`config.mk`:
```
export PLATFORM = asap7
export DESIGN_NAME = serial_rx_deserializer
export DESIGN_NICKNAME = d
export VERILOG_FILES = /design/src/rtl/serial_rx_deserializer.sv
export SDC_FILE = /design/constraint.sdc
export NUM_CORES = 1
export LEC_CHECK = 0
export CORE_ASPECT_RATIO = 1.2
export CORE_UTILIZATION = 45
export CORNER = TC
export CTS_BUF_LIST = BUFx8_ASAP7_75t_R BUFx16f_ASAP7_75t_R
export DETAILED_ROUTE_END_ITERATION = 10
export DONT_BUFFER_PORTS = 1
export PLACE_DENSITY = 0.68
export SYNTH_ARGS = -nofsm -noshare
export SYNTH_HDL_FRONTEND = slang
export SYNTH_SLANG_ARGS = --single-unit
```
`constraint.sdc`:
```
# times in ps, capacitances in fF
create_clock -name clk -period 240 [get_ports clk]
set_input_delay 48 -clock clk [delete_from_list [all_inputs] [get_ports clk]]
set_output_delay 48 -clock clk [all_outputs]
set_load 10 [all_outputs]
```
`src/rtl/serial_rx_deserializer.sv`:
```
// Serial-in, parallel-out receiver. It takes idle-high frames (start 0,
// WIDTH data bits LSB first, stop 1) and presents each word with a
// valid/ready handshake. It also pulses flags for framing errors and overruns.
module serial_rx_deserializer #(
    parameter int WIDTH        = 8,
    parameter int CLKS_PER_BIT = 4
) (
    input  logic             clk,
    input  logic             rst,
    input  logic             serial_in,
    output logic [WIDTH-1:0] data_out,
    output logic             data_valid,
    input  logic             data_ready,
    output logic             frame_err,
    output logic             overrun,
    output logic             busy
);

    localparam int H  = CLKS_PER_BIT / 2;
    localparam int CW = $clog2(CLKS_PER_BIT);
    localparam int BW = $clog2(WIDTH + 1);

    typedef enum logic [2:0] {
        IDLE      = 3'd0,
        START     = 3'd1,
        DATA      = 3'd2,
        STOP      = 3'd3,
        WAIT_HIGH = 3'd4
    } state_t;

    state_t           state_q, state_d;
    logic [CW-1:0]    cnt_q, cnt_d;
    logic [BW-1:0]    bit_q, bit_d;
    logic [WIDTH-1:0] shreg_q, shreg_d;
    logic [WIDTH-1:0] dout_q, dout_d;
    logic             dv_q, dv_d;
    logic             fe_q, fe_d;
    logic             ov_q, ov_d;

    // State, counters, shift register and output registers
    always_ff @(posedge clk) begin
        if (rst) begin
            state_q <= IDLE;
            cnt_q   <= '0;
            bit_q   <= '0;
            shreg_q <= '0;
            dout_q  <= '0;
            dv_q    <= 1'b0;
            fe_q    <= 1'b0;
            ov_q    <= 1'b0;
        end else begin
            state_q <= state_d;
            cnt_q   <= cnt_d;
            bit_q   <= bit_d;
            shreg_q <= shreg_d;
            dout_q  <= dout_d;
            dv_q    <= dv_d;
            fe_q    <= fe_d;
            ov_q    <= ov_d;
        end
    end

    // Next-state logic: bit timing, sampling, word hand-off and flags
    always_comb begin
        state_d = state_q;
        cnt_d   = cnt_q;
        bit_d   = bit_q;
        shreg_d = shreg_q;
        dout_d  = dout_q;
        // A pending word is consumed by ready. The STOP branch can reassert valid.
        dv_d    = dv_q & ~data_ready;
        fe_d    = 1'b0;
        ov_d    = 1'b0;

        unique case (state_q)
            IDLE: begin
                if (!serial_in) begin
                    state_d = START;
                    cnt_d   = '0;
                end
            end
            // Entered on edge t0, so the counter reads H-1 at edge t0+H.
            START: begin
                if (cnt_q == CW'(H - 1)) begin
                    cnt_d   = '0;
                    state_d = serial_in ? IDLE : DATA;
                    bit_d   = '0;
                end else begin
                    cnt_d = cnt_q + 1'b1;
                end
            end
            // Each later sample point comes one full bit period after the previous one.
            DATA: begin
                if (cnt_q == CW'(CLKS_PER_BIT - 1)) begin
                    cnt_d = '0;
                    for (int i = 0; i < WIDTH - 1; i++)
                        shreg_d[i] = shreg_q[i+1];
                    shreg_d[WIDTH-1] = serial_in;
                    if (bit_q == BW'(WIDTH - 1)) begin
                        bit_d   = '0;
                        state_d = STOP;
                    end else begin
                        bit_d = bit_q + 1'b1;
                    end
                end else begin
                    cnt_d = cnt_q + 1'b1;
                end
            end
            STOP: begin
                if (cnt_q == CW'(CLKS_PER_BIT - 1)) begin
                    cnt_d = '0;
                    if (serial_in) begin
                        state_d = IDLE;
                        if (!dv_q || data_ready) begin
                            dout_d = shreg_q;
                            dv_d   = 1'b1;
                        end else begin
                            ov_d = 1'b1;
                        end
                    end else begin
                        fe_d    = 1'b1;
                        state_d = WAIT_HIGH;
                    end
                end else begin
                    cnt_d = cnt_q + 1'b1;
                end
            end
            // A held-low (break) line must not look like a new start bit.
            WAIT_HIGH: begin
                if (serial_in)
                    state_d = IDLE;
            end
            default: state_d = IDLE;
        endcase
    end

    assign data_out   = dout_q;
    assign data_valid = dv_q;
    assign frame_err  = fe_q;
    assign overrun    = ov_q;
    assign busy       = (state_q != IDLE);

endmodule
```
==> results of run 1 <==
[cells in the mapped netlist (2+ instances only)]
cell      count  area (µm²)
NAND2x1      17        1.49
AND4x1        2       0.204
AOI21x1       3       0.350
INVx1        25        1.09
OAI21x1       2       0.233
OA211x2      21        2.45
AND2x2        4       0.350
OR4x1         2       0.204
AND3x1        2       0.175
OA21x2        6       0.612
DFFHQNx1     28        8.16
AO32x1        2       0.233
BUFx2         4       0.292
OR2x2         2       0.175
AND5x1        2       0.233
OR3x1         4       0.350
AO21x1        2       0.175
BUFx6f        2       0.292
NAND3x1       2       0.321
NOR2x1        8       0.700
[worst max-delay path: cells and delay by family (launching register included)]
family / cells / cell delay [ps]
flops: 1 / 58
compound gates: 2 / 38
buf+inv: 1 / 29
simple gates: 3 / 104
[registers in the layout, indices dropped and copies added (netlist names)]
register	count
bit_q	4
cnt_q	2
data_out	8
data_valid	1
frame_err	1
overrun	1
shreg_q	8
state_q	3
[cells by family after synthesis]
group                     synth area share (%)
and+or+nand+nor                           25.9
AOI/OAI and AO/OA                         21.0
buffers and inverters                     10.0
DFF                                       42.3
xor gates and xnor gates                 0.830
[per-stage QoR]
stage          total power, mW  area (µm²)  TNS (ps)
2_1_floorplan            0.247        19.3     -3.44
3_3_place_gp             0.273        21.7         0
3_5_place_dp             0.275        21.7     -18.4
4_1_cts                  0.381        23.2    -0.613
5_1_grt                  0.403        23.9     -14.2
6_report                 0.394        23.9     -1.80
[power breakdown]
part,switching (mW),internal (mW)
Combinational,0.0684,0.0713
Sequential,0.00721,0.149
Clock,0.0418,0.0567
[how the worst max path moves through the flow]
stage / startpoint / to / slack [ps] / depth (start not counted)
after floorplan: state_q[1] / bit_q[2] / -3 / 5
after global placement: state_q[2] / cnt_q[1] / 0.01 / 6
after detailed placement: state_q[2] / cnt_q[1] / -10 / 6
after CTS: state_q[1] / bit_q[2] / -0.4 / 6
after global routing: state_q[1] / bit_q[2] / -6 / 6
final: state_q[1] / bit_q[2] / -1 / 6
[per-layer routing]
layer  global-route usage, %  routed length [µm]
M2                      12.1                 122
M6                         0                   0
M5                      1.97                  15
M7                         0                   0
M4                      1.33                  22
M3                      12.0                 193
[cell type report]
| class | instances | share of cell area [%] |
|---|---|---|
| repair buffers | 27 | 11.0 |
| inverters | 27 | 5.38 |
| clock buffers | 4 | 2.93 |
| multi-input cells | 88 | 40.0 |
| well taps | 52 | 6.35 |
| flip-flops and latches | 28 | 34.3 |
[repair_timing]
| item | in CTS | in global routing |
|---|---|---|
| cloned | 0 | 1 |
| hold endpoints to repair | 3 | 0 |
| pin swaps | 2 | 5 |
| setup buffers | 4 | 5 |
| resized for setup | 8 | 3 |
| hold buffers | 2 | 0 |
| endpoints found under the setup margin | 3 | 12 |
==> impl_metrics.env, run 1 <==
export IMPL_min_to="state_q[2]"
export IMPL_synth_area_per_cell_um2=0.130
export IMPL_htreeDepth=1
export IMPL_cts_buffers=3
export IMPL_syn2layout_area_growth_pct=23.5
export IMPL_ff_latch_area_um2=8.19
export IMPL_regToRegSetupSlack_ps=-1
export IMPL_finalSetupViolCount=2
export IMPL_dp_slack_ps=-9.91
export IMPL_nFillCells=203
export IMPL_hpwl_um=243
export IMPL_fin_ws_ps=-1.28
export IMPL_whs_ps=5.71
export IMPL_wl_per_cell_um=1.56
export IMPL_die_area_um2=73.2
export IMPL_diodes=0
export IMPL_ys_flop_type="DFFHQNx1"
export IMPL_drc_errors=0
export IMPL_clock_sinks=28
export IMPL_cts_clk_slew_worst_paths_ps=19
export IMPL_row_count=26
export IMPL_die_h_um=9.18
export IMPL_grt_usage_pct=5.68
export IMPL_core_area_um2=41.7
export IMPL_overflow=0
export IMPL_worstPathArrival_ps=277
export IMPL_worst_hold_startpoint="rst"
export IMPL_ir_drop_v=0.00356
export IMPL_first_global_vias=1282
export IMPL_critPathMaxStageDelay_ps=58
export IMPL_drive_gt1_share_pct=44.8
export IMPL_grt_max_degree=23
export IMPL_final_util_pct=57.2
export IMPL_violations="negative setup slack"
export IMPL_syn_area_um2=19.3
export IMPL_root_buffer="BUFx8"
export IMPL_syn_nets=153
export IMPL_timing_rr_start="state_q[1]"
export IMPL_clock_skew_ps=2.39
export IMPL_layout_nets=179
export IMPL_yosysWarnings=1
export IMPL_ant_nets=0
export IMPL_io_pin_count=16
export IMPL_synthArstFlopShare_pct=0
export IMPL_synthCells=149
export IMPL_viasPerCell=6.10
export IMPL_grt_pass1_wl_um=552
export IMPL_layout_commonest_cell="DFFHQNx1"
export IMPL_fin_cells=226
export IMPL_relSlewSlack_pct=60.3
export IMPL_hp_class="input pin to register"
export IMPL_end_kind="register"
export IMPL_dp_cells=210
export IMPL_maxCapViolCount=0
export IMPL_slowest_stage="DFFHQNx1"
export IMPL_max_freq_ghz=4.14
export IMPL_rsz0062_at_grt="true"
export IMPL_ys_ff_latch=28
export IMPL_maxSlewViolCount=0
export IMPL_multi_input_comb_area_um2=9.55
export IMPL_final_cell_mix="26 x DFFHQNx1, 24 x INVx1, 21 x OA211x2"
export IMPL_critical_path_class="register to register"
export IMPL_min_period_over_period_pct=101
export IMPL_status="finished, violations left"
export IMPL_gp_congestion=0.485
export IMPL_crit_chain="BUFx3 > OR3x2 > NOR2x2 > AND5x1 > AO21x1 > OA21x2"
export IMPL_yosysSeqAreaShare_pct=42.3
export IMPL_num_vias=1379
export IMPL_fp_dieW_um=7.98
export IMPL_r2r_end="bit_q[2]"
export IMPL_clk_latency_ps=47
export IMPL_hold_viol_final=0
export IMPL_power_density_mw_per_mm2=16500
export IMPL_routed_wl_um=353
export IMPL_worstSetupStartpointType="register"
export IMPL_leakagePower_nw=25.1
export IMPL_drt_iter0_markers=44
export IMPL_start_util_pct=46.3
export IMPL_holdPathStages=2
export IMPL_clock_path_buffers=2
export IMPL_crit_path_max_fanout=5
export IMPL_post_route_min_period_ps=241
export IMPL_drt_first_pass_iters=2
export IMPL_worstMarginPinSlew_ps=127
export IMPL_synth_cell_types=29
export IMPL_tritoncts="built"
export IMPL_rr_worst_depth=6
export IMPL_required_ps=275
export IMPL_portBuffers=0
Note: power is estimated with default switching activity, not from simulation.
==> inputs of run 2 (changes only) <==
- PLACE_DENSITY: 0.68 -> not set
==> run 2 against run 1 <==
Against the previous run: the run still ends with negative setup slack unresolved; first-iteration DRC count is 18% lower; design area is 2.0% lower; fmax fell by 0.68%; largest power group unchanged; largest cell class unchanged; wire length fell by 12%; die area unchanged; critical endpoint is now busy; count of clock-buffer cells in the layout unchanged; global-route usage is 0.29 points lower; worst setup slack worse by 1.7 ps.
==> impl_metrics.env, run 2 (synthesis gave the netlist of run 1 again) <==
export IMPL_worstPathArrival_ps=195
export IMPL_maxSlewViolCount=0
export IMPL_post_route_min_period_ps=243
export IMPL_clkPwrFrac_pct=26.3
export IMPL_total_power_mw=0.376
export IMPL_dp_cells=212
export IMPL_leakagePower_nw=23.9
export IMPL_cp_top_family="flip-flops"
export IMPL_hp_class="input pin to register"
export IMPL_clock_skew_ps=3.72
export IMPL_routed_wl_um=310
export IMPL_core_area_um2=41.7
export IMPL_crit_chain="AND3x4 > INVx2 > BUFx6f"
export IMPL_clock_path_buffers=2
export IMPL_worst_path_buf_inv=2
export IMPL_whs_ps=5.19
export IMPL_fp_dieW_um=7.98
export IMPL_tritoncts="built"
export IMPL_drc_errors=0
export IMPL_fin_ws_ps=-2.93
export IMPL_portBuffers=0
export IMPL_critPathMaxStageDelay_ps=76
export IMPL_grt_usage_pct=5.39
export IMPL_hold_viol_final=0
export IMPL_syn2layout_area_growth_pct=21.1
export IMPL_htreeDepth=1
export IMPL_p_comb_share_pct=32.0
export IMPL_wl_per_cell_um=1.39
export IMPL_slowest_stage="DFFHQNx2"
export IMPL_swShare_pct=29.6
export IMPL_ir_drop_v=0.00377
export IMPL_layout_nets=176
export IMPL_drive_gt1_share_pct=43.9
export IMPL_worstSetupStartpointType="register"
export IMPL_gp_congestion=0.491
export IMPL_row_count=26
export IMPL_power_density_mw_per_mm2=16100
export IMPL_required_ps=192
export IMPL_max_freq_ghz=4.12
export IMPL_die_h_um=9.18
export IMPL_critical_path_class="register to primary output"
export IMPL_seq_power_share_pct=41.7
export IMPL_regToRegSetupSlack_ps=2
export IMPL_ant_nets=0
export IMPL_relSlewSlack_pct=60.3
export IMPL_viasPerCell=5.87
export IMPL_violations="negative setup slack"
export IMPL_p_sw_mw=0.111
export IMPL_maxCapViolCount=0
export IMPL_grt_max_degree=23
export IMPL_worstMarginPinSlew_ps=127
export IMPL_cts_buffers=3
export IMPL_layout_commonest_cell="DFFHQNx1"
export IMPL_first_global_vias=1207
export IMPL_end_kind="primary output"
export IMPL_io_pin_count=16
export IMPL_num_vias=1310
export IMPL_clk_latency_ps=48
export IMPL_timing_rr_start="state_q[2]"
export IMPL_status="finished, violations left"
export IMPL_diodes=0
export IMPL_fin_cells=223
export IMPL_worst_hold_startpoint="serial_in"
export IMPL_drt_first_pass_iters=4
export IMPL_root_buffer="BUFx8"
export IMPL_min_period_over_period_pct=101
export IMPL_finalSetupViolCount=1
export IMPL_internal_power_mw=0.265
export IMPL_cts_clk_slew_worst_paths_ps=21
export IMPL_hpwl_um=227
export IMPL_critPathLaunch="state_q[2]"
export IMPL_nFillCells=228
export IMPL_crit_path_max_fanout=7
export IMPL_grt_pass1_wl_um=518
export IMPL_start_util_pct=46.3
export IMPL_overflow=0
export IMPL_rsz0062_at_grt="true"
export IMPL_drt_iter0_markers=36
export IMPL_design_area_um2=23.4
export IMPL_place_area_um2=21.9
export IMPL_die_area_um2=73.2
export IMPL_clock_sinks=28
export IMPL_final_cell_mix="26 x DFFHQNx1, 24 x INVx1, 21 x OA211x2, 21 x BUFx3, 17 x NAND2x1"
[run 2: changes by cell type in the layout (fill, tap and decap cells not counted)]
| cell | before | now |
|---|---|---|
| AND2x2 | 3 | 4 |
| AND2x4 | 1 | 0 |
| BUFx2 | 2 | 1 |
| BUFx3 | 20 | 21 |
| BUFx6f | 5 | 2 |
[run 2: cell type report]
class | instances | area [µm²] | share of cell area (%)
Multi-Input combinational cell | 88 | 9.49 | 40.6
Sequential cell | 28 | 8.19 | 35.0
Timing Repair Buffer | 24 | 2.20 | 9.41
Tap cell | 52 | 1.52 | 6.48
Inverter | 27 | 1.28 | 5.49
Clock buffer | 4 | 0.700 | 2.99
[run 2: worst reg2reg max path: stages (launching register included)]
cell      delay, ps
DFFHQNx2         72
BUFx3            26
AND5x2           43
OA21x2           39
NAND2x1          13
OA211x2          36
[run 2: stage by stage]
step           setup TNS, ps  utilization (%)  setup WS, ps
6_report               -2.93             56.1         -2.93
4_1_cts               -0.388             55.7        -0.388
2_1_floorplan          -3.44                -         -3.44
3_5_place_dp           -7.32             52.4         -6.46
5_1_grt                -7.24             56.1         -7.24
3_3_place_gp           -1.59             52.4         -1.59
[run 2: routing by layer]
layer / vias up / GRT usage [%] / routed length [µm]
M6: 0 / 0 / 0
M3: 52 / 11.6 / 163
M1: 547 / - / -
M4: 10 / 1.83 / 19
M5: 0 / 1.56 / 8
M2: 701 / 10.9 / 118
M7: - / 0 / 0
[run 2: final timing paths]
path,to,cells past startpoint
worst min-delay path,state_q[2],2
worst min register to register,data_out[4],2
worst max register to register,data_out[4],5
worst max-delay path,busy,3
[run 2: power by group through the flow]
stage / Clock (mW) / Combinational [mW] / Sequential (mW)
6_report: 0.0987 / 0.120 / 0.157
5_1_grt: 0.104 / 0.124 / 0.157
4_1_cts: 0.0993 / 0.116 / 0.158
3_5_place_dp: 0 / 0.106 / 0.163
3_3_place_gp: 0 / 0.106 / 0.162
2_1_floorplan: 0 / 0.0860 / 0.161
[run 2: what timing repair did]
| action | CTS | global route |
|---|---|---|
| gates cloned | 1 | 0 |
| endpoints found under the setup margin | 2 | 5 |
| pin swaps | 0 | 1 |
| hold buffers | 1 | 0 |
| gates resized for setup | 5 | 1 |
| setup buffers | 4 | 1 |
| hold endpoints to repair | 3 | 0 |
==> inputs of run 3 (changes only) <==
- CAP_MARGIN: not set -> 15
- RECOVER_POWER: not set -> 100
==> run 3 against run 2 <==
Against the previous run: wire length is 0.32% higher; design area is 0.50% lower; via count decreased by 0.15%; the flow still finishes with violations (negative setup slack); core utilization is 0.28 points lower.
==> impl_metrics.env, run 3 (synthesis gave the netlist of run 1 again) <==
export IMPL_status="finished, violations left"
export IMPL_violations="negative setup slack"
export IMPL_required_ps=192
export IMPL_min_period_over_period_pct=101
export IMPL_nFillCells=232
export IMPL_total_power_mw=0.376
export IMPL_worstMarginPinSlew_ps=127
export IMPL_relSlewSlack_pct=60.3
export IMPL_hold_viol_final=0
export IMPL_clock_path_buffers=2
export IMPL_layout_commonest_cell="DFFHQNx1"
export IMPL_critical_path_class="register to primary output"
export IMPL_leakagePower_nw=23.4
export IMPL_cts_buffers=3
export IMPL_grt_pass1_wl_um=518
export IMPL_grt_usage_pct=5.39
export IMPL_power_density_mw_per_mm2=16200
export IMPL_portBuffers=0
export IMPL_overflow=0
export IMPL_seq_power_share_pct=41.7
export IMPL_p_sw_mw=0.111
export IMPL_timing_rr_start="state_q[2]"
export IMPL_gp_congestion=0.491
export IMPL_start_util_pct=46.3
export IMPL_drc_errors=0
export IMPL_clock_sinks=28
export IMPL_num_vias=1308
export IMPL_regToRegSetupSlack_ps=0.5
export IMPL_root_buffer="BUFx8"
export IMPL_viasPerCell=5.87
export IMPL_finalSetupViolCount=1
export IMPL_core_area_um2=41.7
export IMPL_clkPwrFrac_pct=26.3
export IMPL_io_pin_count=16
export IMPL_tritoncts="built"
export IMPL_drive_gt1_share_pct=43.9
export IMPL_worstPathArrival_ps=195
export IMPL_hpwl_um=227
export IMPL_rr_worst_depth=5
export IMPL_r2r_end="data_out[4]"
export IMPL_drt_first_pass_iters=4
export IMPL_row_count=26
export IMPL_clk_latency_ps=48
export IMPL_internal_power_mw=0.265
export IMPL_final_cell_mix="26 x DFFHQNx1, 24 x INVx1, 21 x OA211x2"
export IMPL_p_comb_share_pct=32.0
export IMPL_diodes=0
export IMPL_maxCapViolCount=0
export IMPL_worstSetupStartpointType="register"
export IMPL_ir_drop_v=0.00377
export IMPL_clock_skew_ps=3.72
export IMPL_swShare_pct=29.6
export IMPL_drt_iter0_markers=36
export IMPL_wl_per_cell_um=1.39
export IMPL_cts_clk_slew_worst_paths_ps=21
export IMPL_layout_nets=176
export IMPL_fp_dieW_um=7.98
export IMPL_multi_input_comb_area_um2=9.49
export IMPL_syn2layout_area_growth_pct=20.4
export IMPL_first_global_vias=1207
export IMPL_ff_latch_area_um2=8.19
export IMPL_hp_class="input pin to register"
export IMPL_critPathLaunch="state_q[2]"
export IMPL_die_h_um=9.18
export IMPL_maxSlewViolCount=0
export IMPL_htreeDepth=1
export IMPL_crit_path_end="busy"
export IMPL_ant_nets=0
export IMPL_post_route_min_period_ps=243
export IMPL_grt_max_degree=23
export IMPL_final_util_pct=55.8
export IMPL_routed_wl_um=311
export IMPL_rsz0062_at_grt="true"
export IMPL_crit_path_max_fanout=7
export IMPL_max_freq_ghz=4.12
export IMPL_die_area_um2=73.2
export IMPL_end_kind="primary output"
export IMPL_fin_ws_ps=-2.54
[run 3: cell types whose count changed in the layout (fill, tap and decap cells not counted)]
cell   delta
BUFx2     +8
BUFx3     -8
[run 3: through the flow]
step                TNS [ps]  setup slack, ps  instances  hold WS, ps  cell area (µm²)
finish                 -2.54            -2.54        223         5.19             23.3
floorplan              -3.44            -3.44        149         59.8             19.3
CTS                   -0.388           -0.388        222         7.95             23.2
detailed placement     -7.32            -6.46        212         44.1             21.9
global route           -13.5            -7.24        223         7.28             23.3
global placement       -1.59            -1.59        212         44.2             21.9
[run 3: how the worst min path moves through the flow]
| stage | startpoint | endpoint | slack [ps] | cells after the start |
|---|---|---|---|---|
| after global routing | serial_in | state_q[2] | 7 | 2 |
| after detailed placement | rst | state_q[2] | 44 | 1 |
| after floorplan | serial_in | state_q[2] | 60 | 2 |
| final | serial_in | state_q[2] | 5 | 2 |
| after CTS | serial_in | state_q[2] | 8 | 2 |
| after global placement | rst | cnt_q[0] | 44 | 1 |
[run 3: area by class of cell]
class / count / area share (%)
Multi-Input combinational cell: 88 / 40.8
Sequential cell: 28 / 35.2
Timing Repair Buffer: 24 / 8.96
Tap cell: 52 / 6.52
Inverter: 27 / 5.51
Clock buffer: 4 / 3.01
[run 3: critical path, cell delays in order (launching register included)]
cell      delay, ps
DFFHQNx2         76
AND3x4           40
INVx2             8
BUFx6f           21
[run 3: power groups by stage]
stage	Combinational (mW)	Sequential (mW)	Clock (mW)
final	0.120	0.157	0.0987
after global placement	0.106	0.162	0
after floorplan	0.0860	0.161	0
after CTS	0.116	0.158	0.0993
after global routing	0.124	0.157	0.104
after detailed placement	0.106	0.163	0
[run 3: timing repair]
action	CTS	global route
pin swaps	0	1
hold buffers	1	0
endpoints found under the hold margin	3	0
cloned	1	0
setup buffers	4	1
endpoints found under the setup margin	2	5
resized for setup	5	1
[run 3: metal layers]
layer,up-vias,wire length [µm],global-route usage [%]
M7,-,0,0
M6,0,0,0
M5,0,8,1.56
M4,10,20,1.83
M3,50,164,11.6
M2,701,118,10.9
M1,547,-,-
